===== src/rtl/axi_alu_core_if.sv =====
`default_nettype none
// ============================================================================
// Module      : axi_alu_core_if
// Description : Valid/ready bundle for the ALU core. Carries the 8-bit input
//               byte stream (s_*) and the 16-bit result channel (m_*).
// Ports       : none (signal bundle only)
//   s_data   [7:0]  byte from upstream FIFO
//   s_valid         byte valid
//   s_ready         core accepts a byte
//   m_result [15:0] ALU result
//   m_zero          result is zero
//   m_err           illegal opcode in the frame
//   m_valid         result valid
//   m_ready         downstream accepts the result
// Modports    : slave  - the ALU core view
//               master - the surrounding environment (FIFO + result sink)
// Revision    : 1.0 - initial release
// ============================================================================
interface axi_alu_core_if;
  logic [7:0]  s_data;
  logic        s_valid;
  logic        s_ready;
  logic [15:0] m_result;
  logic        m_zero;
  logic        m_err;
  logic        m_valid;
  logic        m_ready;

  modport slave (
    input  s_data, s_valid, m_ready,
    output s_ready, m_result, m_zero, m_err, m_valid
  );

  modport master (
    output s_data, s_valid, m_ready,
    input  s_ready, m_result, m_zero, m_err, m_valid
  );
endinterface
`default_nettype wire


===== src/rtl/axi_alu_core.sv =====
`default_nettype none
// ============================================================================
// Module      : axi_alu_core
// Description : Assembles three-byte frames (opcode, A, B) from a valid/ready
//               byte stream, evaluates them in a registered ALU and presents
//               the 16-bit result on a valid/ready result channel.
// Ports       : clk   - clock, rising edge
//               reset - asynchronous, active-low reset
//               bus   - axi_alu_core_if.slave (s_* byte input, m_* result)
// Options     : ALU_MUL_EN - when defined, opcode 0x07 is a legal 8x8
//               unsigned multiply; otherwise 0x07 is an illegal opcode.
// Revision    : 1.0 - initial release
// ============================================================================
module axi_alu_core (
  input  wire logic         clk,
  input  wire logic         reset,
  axi_alu_core_if.slave     bus
);

  typedef enum logic [2:0] {
    GET_OP = 3'd0,
    GET_A  = 3'd1,
    GET_B  = 3'd2,
    EXEC   = 3'd3,
    OUT    = 3'd4
  } state_t;

  state_t      r_state;
  state_t      w_state_next;

  logic [7:0]  r_op;
  logic [7:0]  r_a;
  logic [7:0]  r_b;
  logic        r_s_ready;
  logic [15:0] r_m_result;
  logic        r_m_zero;
  logic        r_m_err;
  logic        r_m_valid;

  logic        w_accept;
  logic        w_out_hs;
  logic        w_s_ready_next;
  logic [8:0]  w_sum;
  logic [8:0]  w_diff;
  logic [7:0]  w_shl;
  logic [7:0]  w_shr;
  logic [15:0] w_alu_res;
  logic        w_alu_err;

  // Byte acceptance uses the registered ready so no input reaches an output
  // combinationally.
  assign w_accept = bus.s_valid && r_s_ready;
  assign w_out_hs = r_m_valid && bus.m_ready;

  // --------------------------------------------------------------------------
  // Next-state logic
  // --------------------------------------------------------------------------
  always_comb begin
    w_state_next = r_state;
    case (r_state)
      GET_OP:  if (w_accept) w_state_next = GET_A;
      GET_A:   if (w_accept) w_state_next = GET_B;
      GET_B:   if (w_accept) w_state_next = EXEC;
      EXEC:    w_state_next = OUT;
      OUT:     if (w_out_hs) w_state_next = GET_OP;
      default: w_state_next = GET_OP;
    endcase
  end

  // Ready is registered from the next state, so it is already low in the
  // cycle after B is taken and already high in the cycle after the result
  // handshake.
  assign w_s_ready_next = (w_state_next == GET_OP) ||
                          (w_state_next == GET_A)  ||
                          (w_state_next == GET_B);

  always_ff @(posedge clk or negedge reset) begin
    if (!reset) begin
      r_state   <= GET_OP;
      r_s_ready <= 1'b0;
    end else begin
      r_state   <= w_state_next;
      r_s_ready <= w_s_ready_next;
    end
  end

  // --------------------------------------------------------------------------
  // ALU (evaluated from the captured frame during EXEC)
  // --------------------------------------------------------------------------
  assign w_sum  = {1'b0, r_a} + {1'b0, r_b};
  // 9-bit subtract: bit 8 is the borrow when A < B.
  assign w_diff = {1'b0, r_a} - {1'b0, r_b};
  assign w_shl  = r_a << r_b[2:0];
  assign w_shr  = r_a >> r_b[2:0];

  always_comb begin
    w_alu_res = 16'h0000;
    w_alu_err = 1'b0;
    case (r_op)
      8'h00:   w_alu_res = {7'b0, w_sum};
      8'h01:   w_alu_res = {7'b0, w_diff};
      8'h02:   w_alu_res = {8'b0, r_a & r_b};
      8'h03:   w_alu_res = {8'b0, r_a | r_b};
      8'h04:   w_alu_res = {8'b0, r_a ^ r_b};
      8'h05:   w_alu_res = {8'b0, w_shl};
      8'h06:   w_alu_res = {8'b0, w_shr};
`ifdef ALU_MUL_EN
      8'h07:   w_alu_res = {8'b0, r_a} * {8'b0, r_b};
`endif
      default: begin
        w_alu_res = 16'h0000;
        w_alu_err = 1'b1;
      end
    endcase
  end

  // --------------------------------------------------------------------------
  // Frame capture and result registers
  // --------------------------------------------------------------------------
  always_ff @(posedge clk or negedge reset) begin
    if (!reset) begin
      r_op       <= 8'h00;
      r_a        <= 8'h00;
      r_b        <= 8'h00;
      r_m_result <= 16'h0000;
      r_m_zero   <= 1'b0;
      r_m_err    <= 1'b0;
      r_m_valid  <= 1'b0;
    end else begin
      if (w_accept) begin
        case (r_state)
          GET_OP:  r_op <= bus.s_data;
          GET_A:   r_a  <= bus.s_data;
          GET_B:   r_b  <= bus.s_data;
          default: ;
        endcase
      end
      if (r_state == EXEC) begin
        r_m_result <= w_alu_res;
        r_m_zero   <= (w_alu_res == 16'h0000);
        r_m_err    <= w_alu_err;
        r_m_valid  <= 1'b1;
      end else if (r_state == OUT && w_out_hs) begin
        // Result fields keep their last value; only valid drops.
        r_m_valid  <= 1'b0;
      end
    end
  end

  assign bus.s_ready  = r_s_ready;
  assign bus.m_result = r_m_result;
  assign bus.m_zero   = r_m_zero;
  assign bus.m_err    = r_m_err;
  assign bus.m_valid  = r_m_valid;

endmodule
`default_nettype wire


===== src/flat_wrapper.sv =====
// flat-port wrapper written by rule: the top's interface ports become plain ports
module axi_alu_core_flat 
  (clk, reset, bus_s_data, bus_s_valid, bus_m_ready, bus_s_ready, bus_m_result, bus_m_zero, bus_m_err, bus_m_valid);
  axi_alu_core_if bus_i ();
  input  wire logic clk;
  input  wire logic reset;
  input wire logic [$bits(bus_i.s_data)-1:0] bus_s_data;
  input wire logic [$bits(bus_i.s_valid)-1:0] bus_s_valid;
  input wire logic [$bits(bus_i.m_ready)-1:0] bus_m_ready;
  output wire logic [$bits(bus_i.s_ready)-1:0] bus_s_ready;
  output wire logic [$bits(bus_i.m_result)-1:0] bus_m_result;
  output wire logic [$bits(bus_i.m_zero)-1:0] bus_m_zero;
  output wire logic [$bits(bus_i.m_err)-1:0] bus_m_err;
  output wire logic [$bits(bus_i.m_valid)-1:0] bus_m_valid;
  assign bus_i.s_data = bus_s_data;
  assign bus_i.s_valid = bus_s_valid;
  assign bus_i.m_ready = bus_m_ready;
  assign bus_s_ready = bus_i.s_ready;
  assign bus_m_result = bus_i.m_result;
  assign bus_m_zero = bus_i.m_zero;
  assign bus_m_err = bus_i.m_err;
  assign bus_m_valid = bus_i.m_valid;
  axi_alu_core u_core (.clk(clk), .reset(reset), .bus(bus_i));
endmodule

===== config.mk =====
export PLATFORM = ihp-sg13g2
export DESIGN_NAME = axi_alu_core_flat
export DESIGN_NICKNAME = d
export VERILOG_FILES = /design/src/rtl/axi_alu_core_if.sv /design/src/rtl/axi_alu_core.sv /design/src/flat_wrapper.sv
export SDC_FILE = /design/constraint.sdc
export NUM_CORES = 1
export LEC_CHECK = 0
export ABC_AREA = 1
export BUFFER_PORTS_ARGS = -buffer_cell sg13g2_buf_2
export CELL_PAD_IN_SITES_DETAIL_PLACEMENT = 0
export CELL_PAD_IN_SITES_GLOBAL_PLACEMENT = 1
export CORE_ASPECT_RATIO = 1.25
export CORE_MARGIN = 22
export CORE_UTILIZATION = 45
export DETAILED_ROUTE_END_ITERATION = 6
export GPL_TIMING_DRIVEN = 0
export PLACE_DENSITY = 0.88
export SYNTH_ARGS = -nofsm -noshare
export SYNTH_HDL_FRONTEND = slang
export SYNTH_SLANG_ARGS = --single-unit

===== constraint.sdc =====
create_clock -name clk -period 3.5 [get_ports clk]
set_clock_uncertainty 0.15 [all_clocks]
set_input_delay 0.35 -clock clk [delete_from_list [all_inputs] [get_ports clk]]
set_output_delay 0.35 -clock clk [all_outputs]
set_load 0.005 [all_outputs]

==> results of run 1 <==
[registers in the layout, indices dropped and copies added, names as in the netlist]
register / flops
u_core.bus.m_err: 1
u_core.bus.m_zero: 1
u_core.r_op: 8
u_core.bus.s_ready: 1
u_core.r_state: 3
u_core.r_b: 8
u_core.bus.m_valid: 1
u_core.bus.m_result: 9
u_core.r_a: 8
[logic make-up after synthesis]
logic type                after synthesis  synth area share
AOI/OAI and AO/OA                      93             0.174
xor gates and xnor gates               11            0.0315
buffers and inverters                  68            0.0849
DFF                                    40             0.387
muxes                                   7            0.0251
other                                   1           0.00143
and+or+nand+nor                       180             0.296
[placed cells by master (no fill, tap or decap), types with 16 or more instances in the layout]
master and count:
sg13g2_inv_1 47, sg13g2_buf_2 27, sg13g2_dfrbpq_1 40, sg13g2_nand2_1 86, sg13g2_buf_1 36, sg13g2_nand2_2 16, sg13g2_nand3_1 22, sg13g2_nor2_1 19
sg13g2_a21oi_1 16, sg13g2_o21ai_1 65
[cell usage after synthesis (8+ instances only)]
master,number,area share
sg13g2_a21oi_1,16,0.029
sg13g2_buf_1,16,0.023
sg13g2_dfrbpq_1,40,0.39
sg13g2_inv_1,47,0.051
sg13g2_nand2_1,86,0.12
sg13g2_nand2_2,16,0.034
sg13g2_nand2b_1,13,0.023
sg13g2_nand3_1,22,0.039
sg13g2_nor2_1,19,0.027
sg13g2_nor3_1,10,0.018
sg13g2_o21ai_1,65,0.12
sg13g2_xnor2_1,8,0.023
[tightest hold or removal path: cells and delay by family (launching register included)]
kind            cells  cell delay [ps]
buf+inv             1               30
compound gates      1               50
flops               1              180
[routing by layer]
layer,part of all wire,track usage,wire length (um)
Metal2,0.52,0.176,5440
Metal3,0.42,0.0955,4380
Metal4,0.067,0.00420,707
Metal5,0.000095,0,1
[cell type report]
type | count | area [um2]
clock buffers | 9 | 131
repair buffers | 44 | 363
multi-input cells | 291 | 2670
tie cells | 7 | 50.8
fillers | 658 | 5480
flip-flops and latches | 40 | 1960
plain buffers | 20 | 167
inverters | 48 | 263
[report_power, final]
group / internal [mW] / switching (mW)
Clock: 0.0943 / 0.102
Sequential: 0.894 / 0.114
Combinational: 0.406 / 0.635
Total: 1.39 / 0.851
[how the worst max path moves through the flow]
stage / endpoint / slack (ps) / depth (start not counted) / start
after detailed placement: u_core.bus.m_zero / 1260 / 20 / u_core.r_op[6]
after global routing: u_core.bus.m_zero / 1010 / 18 / u_core.r_b[0]
after CTS: u_core.bus.m_zero / 1240 / 20 / u_core.r_op[6]
after global placement: u_core.bus.m_zero / 1330 / 19 / u_core.r_op[6]
after floorplan: u_core.bus.m_zero / 1670 / 20 / u_core.r_op[4]
final: u_core.bus.m_zero / 1250 / 20 / u_core.r_op[4]
[stage by stage]
step	hold slack (ps)	cells	power, mW
3_5_place_dp	132	450	2.05
3_3_place_gp	131	430	2.00
5_1_grt	165	459	2.42
4_1_cts	145	459	2.25
6_report	142	459	2.25
2_1_floorplan	118	406	1.76
==> impl_metrics.py, run 1 <==
metrics = {
    "final_layout": {
        "final_layout_size_suffix_gt1_frac": 0.131,
        "flow.area_growth_from_synthesis_pct": 10.6,
        "finish.instance_area_um2": 5600,
        "num-nets-final": 473,
        "post-route-util": 0.506,
        "antenna_fix_cells": 0,
    },
    "place": {
        "dp_hpwl_um": 8560,
        "port-buffer-count": 24,
        "dp_worst_setup_slack_ps": 1260,
        "gp_congestion": 0.513,
        "dpl_cell_area_um2": 5470,
    },
    "setup_path": {
        "critical_path.slowest_cell": "sg13g2_dfrbpq_1",
        "critical_path_class": "reg2reg",
        "critPathTopFamily": "simple AND/OR/NAND/NOR gates",
        "timing.rr.start": "u_core.r_op[4]",
        "worst_setup_path_start_kind": "flop",
        "reg2reg_setup_slack_ps": 1250,
        "timing.critical_path.fanout_max": 8,
        "cp-end-kind": "flop",
        "cp_data_required_time_ps": 3460,
        "critical-path-max-stage-delay_ps": 190,
        "path_buf_inv": 1,
        "critical_path_cell_by_cell": "nor2_2 -> nand2_2 -> nor2b_2 -> nand2_2 -> buf_1 -> nand3_1 -> nand3_1 -> nor2b_1 -> xnor2_1 -> nand2b_1 -> nand4_1 -> nor2b_1 -> nand2b_1 -> nor2_1 -> nand2b_1 -> nor2_1 -> nand3_1 -> nor2_1 -> nand2_1 -> nand2_1",
        "critPathArrivalTime_ps": 2210,
        "crit-reg2reg-capture": "u_core.bus.m_zero",
        "register_to_register_path_depth": 20,
    },
    "sta": {
        "finalWorstPathRequiredPeriod_ps": 2250,
        "unrepaired_setup_endpoints_after_global_routing": "false",
        "final-hold-violation-count": 0,
        "transition_time_at_the_pin_with_the_least_slew_margin_ps": 432,
        "maxSlewHeadroom": 0.828,
        "share_of_the_clock_period_used_by_the_worst_path": 0.642,
        "pins_over_their_fanout_limit": 0,
        "final_max_slew_viols": 0,
        "setup_ws_ps": 1250,
        "clock.fmax_ghz": 0.445,
        "final-setup-viol-count": 0,
        "setup_tns_ps": 0,
    },
    "hold_path": {
        "worstHoldStart": "u_core.bus.m_result[0]",
        "whs_path_depth": 2,
        "hold-path-endpoint": "u_core.bus.m_result[0]",
        "worst_hold_path_type": "reg2reg",
    },
    "routing": {
        "wl_per_cell_um": 22.9,
        "post-route-drc-count": 0,
        "drtAntennaViolNets": 0,
        "drt-total-wl_um": 10500,
        "vias": 2773,
        "drtPass1Iterations": 4,
        "route.detailed.vias_per_inst": 6.04,
        "drtIter0Drc": 128,
    },
    "global_route": {
        "number_of_antenna_violations_at_the_first_check_in_global_routing": 0,
        "grt_start_max_net_pins": 9,
        "grt_first_pass_wirelength_um": 16600,
        "grt_pass1_vias": 2694,
        "grtUsageTotal": 0.0662,
        "gr_ovfl_total": 0,
    },
    "synth": {
        "netlist_instances": 400,
        "synth.distinct_cells": 28,
        "synth.yosys.seq_area_share": 0.387,
        "synth_register_bits": 40,
        "synth.cell_area_um2": 5070,
        "synth.avg_cell_area_um2": 12.7,
        "synth_warnings": 1,
        "yosys_most_used_dff": "sg13g2_dfrbpq_1",
    },
    "floorplanning": {
        "floorplan.initialDensity": 0.457,
        "pin_count": 32,
        "n_tap_cell": 0,
        "core-area_um2": 11100,
        "die_width_um": 139,
        "core.rowCount": 31,
        "floorplan.die_area_um2": 22600,
        "die_height_um": 163,
    },
    "power_and_ir_drop": {
        "power_density_nw_per_um2": 401,
        "peakVddDrop_uv": 5140,
        "power_leakage_nw": 369,
    },
    "flow_run": {
        "cap_violations": 0,
    },
    "cts": {
        "clock_path_buffers": 2,
        "cts_buffers": 9,
        "clk-insertion-delay-late_ps": 230,
        "ctsHoldBuffers": 0,
        "cts_num_sinks": 40,
        "cts.reportedPaths.clkPinSlew_ps": 40,
        "cts_resized": 0,
        "cts-root-buf": "sg13g2_buf_4",
        "h-tree-depth": 3,
        "cts_tree": "done",
        "post_cts.repair.setup_buffers": 0,
    },
    "run_status": {
        "run_status": "finished, final reports clean",
    },
}
Note: power is estimated with default switching activity, not from simulation.
==> run 2, diff against run 1 <==
- ABC_AREA: 1 -> 0
- CORE_UTILIZATION: 45 -> 43
- PLACE_DENSITY: 0.88 -> 0.85
- clock period: 3.5 -> 1.9 ns (I/O delays scaled with it)
==> run 2 against run 1 <==
Effect of this change:
- the run now ends with setup timing unresolved
- die area up 19%
- non-clock buffer count up 89
- design area up 33%
- final cell count up 24%
- sequential share of layout area down 8.5 points
- utilization up 1.9 points
- worst hold slack worse by 100 ps
- fmax down 3.5%
- combinational power rose to 3.2 times the previous value
- total power up 150%
- largest power group unchanged
==> impl_metrics.py, run 2 <==
metrics = {
    "cts": {
        "cts_buffers": 9,
        "h-tree-depth": 3,
        "clk-insertion-delay-late_ps": 240,
        "cts.reportedPaths.clkPinSlew_ps": 40,
        "cts_tree": "done",
        "clock_path_buffers": 2,
        "cts-root-buf": "sg13g2_buf_4",
        "cts_num_sinks": 40,
    },
    "routing": {
        "route.detailed.vias_per_inst": 6.49,
        "drtPass1Iterations": 5,
        "wl_per_cell_um": 26.9,
        "drt-total-wl_um": 15300,
        "drtIter0Drc": 310,
        "vias": 3695,
        "detailroute.wirelength.metal4_um": 1370,
        "post-route-drc-count": 0,
        "route.layer.metal2.wl_um": 7510,
        "metal3WireLength_um": 6400,
        "drtAntennaViolNets": 0,
    },
    "synth": {
        "synth_top_cells_by_area": "sg13g2_dfrbpq_1 (32%), sg13g2_mux2_1 (9.4%), sg13g2_o21ai_1 (6.2%), sg13g2_nand2_1 (5.6%), sg13g2_buf_1 (5.0%)",
        "synth_warnings": 1,
        "synth.cell_area_um2": 6190,
        "synth.avg_cell_area_um2": 13.7,
        "netlist_instances": 453,
        "synth.top_cell.area_share": 0.317,
        "yosys_most_used_dff": "sg13g2_dfrbpq_1",
        "netlist_top_cells_count": "sg13g2_nand2_1 (48), sg13g2_buf_1 (43), sg13g2_o21ai_1 (42)",
        "synth_register_bits": 40,
        "synth.distinct_cells": 32,
        "synth_largest_area_cell": "sg13g2_dfrbpq_1",
        "synth.most_common_cell": "sg13g2_nand2_1",
        "synth.yosys.seq_area_share": 0.317,
    },
    "floorplanning": {
        "n_tap_cell": 0,
        "pin_count": 32,
        "floorplan.die_area_um2": 27000,
        "core-area_um2": 14200,
        "core.rowCount": 35,
        "floorplan.initialDensity": 0.437,
        "die_width_um": 151,
        "die_height_um": 178,
    },
    "setup_path": {
        "timing.critical_path.fanout_max": 8,
        "worstSetupStartpoint": "u_core.r_op[1]",
        "timing.rr.start": "u_core.r_op[1]",
        "critical_path_class": "reg2reg",
        "worst_setup_path_start_kind": "flop",
        "critPathArrivalTime_ps": 2280,
        "cp_data_required_time_ps": 1850,
        "cp-end-kind": "flop",
    },
    "sta": {
        "share_of_the_clock_period_used_by_the_worst_path": 1.23,
        "maxSlewHeadroom": 0.883,
        "setup_tns_ps": -2120,
        "unrepaired_setup_endpoints_after_global_routing": "true",
        "transition_time_at_the_pin_with_the_least_slew_margin_ps": 294,
        "final-setup-viol-count": 6,
        "final-hold-violation-count": 0,
        "final_max_slew_viols": 0,
        "post_route_worst_hold_slack_ps": 42.4,
        "pins_over_their_fanout_limit": 0,
        "setup_ws_ps": -429,
        "clock.fmax_ghz": 0.429,
        "finalWorstPathRequiredPeriod_ps": 2330,
    },
    "global_route": {
        "grt_start_max_net_pins": 9,
        "number_of_antenna_violations_at_the_first_check_in_global_routing": 0,
        "grt_first_pass_wirelength_um": 23000,
        "grtUsageTotal": 0.0765,
        "gr_ovfl_total": 0,
        "grt_pass1_vias": 3491,
    },
    "hold_path": {
        "worst_hold_path_type": "in2reg",
        "worstHoldStart": "bus_s_data[6]",
    },
    "final_layout": {
        "flip_flop_count_of_the_largest_register_after_layout": 9,
        "finalNonFillerCells": 569,
        "final_layout_size_suffix_gt1_frac": 0.139,
        "final_common_cell": "sg13g2_buf_1",
        "flow.area_growth_from_synthesis_pct": 20.0,
        "antenna_fix_cells": 0,
        "register_area_um2": 1970,
        "filler_cell_count": 858,
        "multi_input_comb_area_um2": 3800,
        "finish.instance_area_um2": 7430,
        "most-common-layout-cells": "sg13g2_buf_1 (93), sg13g2_nand2_1 (48), sg13g2_buf_2 (43)",
        "num-nets-final": 583,
    },
    "run_status": {
        "run_status": "finished, violations left",
        "failed_checks": "setup timing",
    },
    "power_and_ir_drop": {
        "power_leakage_nw": 453,
        "peakVddDrop_uv": 6550,
        "power_density_nw_per_um2": 748,
    },
    "place": {
        "dp.cells": 523,
        "dp_worst_setup_slack_ps": -812,
        "port-buffer-count": 24,
        "dp_hpwl_um": 12000,
        "dpl_cell_area_um2": 6760,
        "gp_congestion": 0.504,
    },
    "flow_run": {
        "cap_violations": 0,
    },
}
==> run 2: changes by cell type in the layout (fill, tap and decap cells not counted), sizes merged, moves of 9 or more <==
cell	delta
buf	+82
nand2	-54
inv	-33
mux2	+25
o21ai	-23
a21oi	+17
and2	+12
nor2	+10
nor4	+10
a221oi	+9
==> run 2: path summary, 6_finish.rpt <==
path / endpoint / slack (ps) / cells past startpoint
worst max-delay path: u_core.bus.m_zero / -430 / 16
worst min-delay path: u_core.r_a[6] / 40 / 2
worst max register to register: u_core.bus.m_zero / -430 / 16
worst min register to register: u_core.bus.m_result[2] / 140 / 2
max in group asynchronous: u_core.r_a[6] / 560 / 5
min in group asynchronous: u_core.bus.m_zero / 180 / 2
==> run 2: layout make-up <==
class                      count  area share
buffer                        51      0.0579
timing repair buffer         102       0.129
inverter                      15      0.0112
sequential                    40       0.265
multi-input combinational    345       0.512
tie                            7     0.00684
clock buffer                   9      0.0176
==> run 2: stage by stage <==
step                      total power [mW]  utilization
after global placement                4.64        0.457
after global routing                  5.91        0.524
after CTS                             5.42        0.516
after floorplan                       4.04            -
after detailed placement              4.85        0.477
final                                 5.55        0.524
==> run 2: cells by family (layout without fill, tap and decap cells) <==
logic type | Yosys count | count (layout) | synth area share
AND/OR/NAND/NOR | 189 | 189 | 0.273
AO/OA/AOI/OAI | 103 | 103 | 0.169
buffers and inverters | 67 | 177 | 0.0786
flip-flops | 40 | 40 | 0.317
multiplexers | 37 | 37 | 0.125
XOR/XNOR | 16 | 16 | 0.0375
other | 1 | 7 | 0.00117
==> run 2: power by group <==
group	total (mW)	switching, mW	internal, mW
sequential	1.82	0.149	1.67
clock	0.377	0.203	0.174
combinational	3.35	1.82	1.53
==> run 2: worst max-delay path, stage by stage, from the launching register on <==
cell and delay (ps):
sg13g2_dfrbpq_1 170, sg13g2_buf_4 80, sg13g2_buf_2 120, sg13g2_nor2_2 100, sg13g2_and4_1 200, sg13g2_buf_8 90, sg13g2_buf_16 70, sg13g2_mux2_1 150
sg13g2_o21ai_1 40, sg13g2_buf_2 120, sg13g2_buf_1 90, sg13g2_a21oi_2 80, sg13g2_or2_1 120, sg13g2_a221oi_1 190, sg13g2_nand3_1 120, sg13g2_or4_1 220
sg13g2_o21ai_1 90
==> run 2: metal layers <==
layer | global-route usage | vias up | share of wire
Metal3 | 0.111 | 177 | 0.42
Metal1 | - | 1842 | -
Metal2 | 0.203 | 1676 | 0.49
Metal4 | 0.00471 | 0 | 0.089
Metal5 | 0 | - | 0
==> run 2: repair_timing <==
item / CTS / global route
pin swaps: 13 / 17
hold buffers: 7 / 0
resized for setup: 20 / 16
endpoints found under the hold margin: 9 / 0
setup endpoints to repair: 9 / 9
setup buffers: 26 / 11
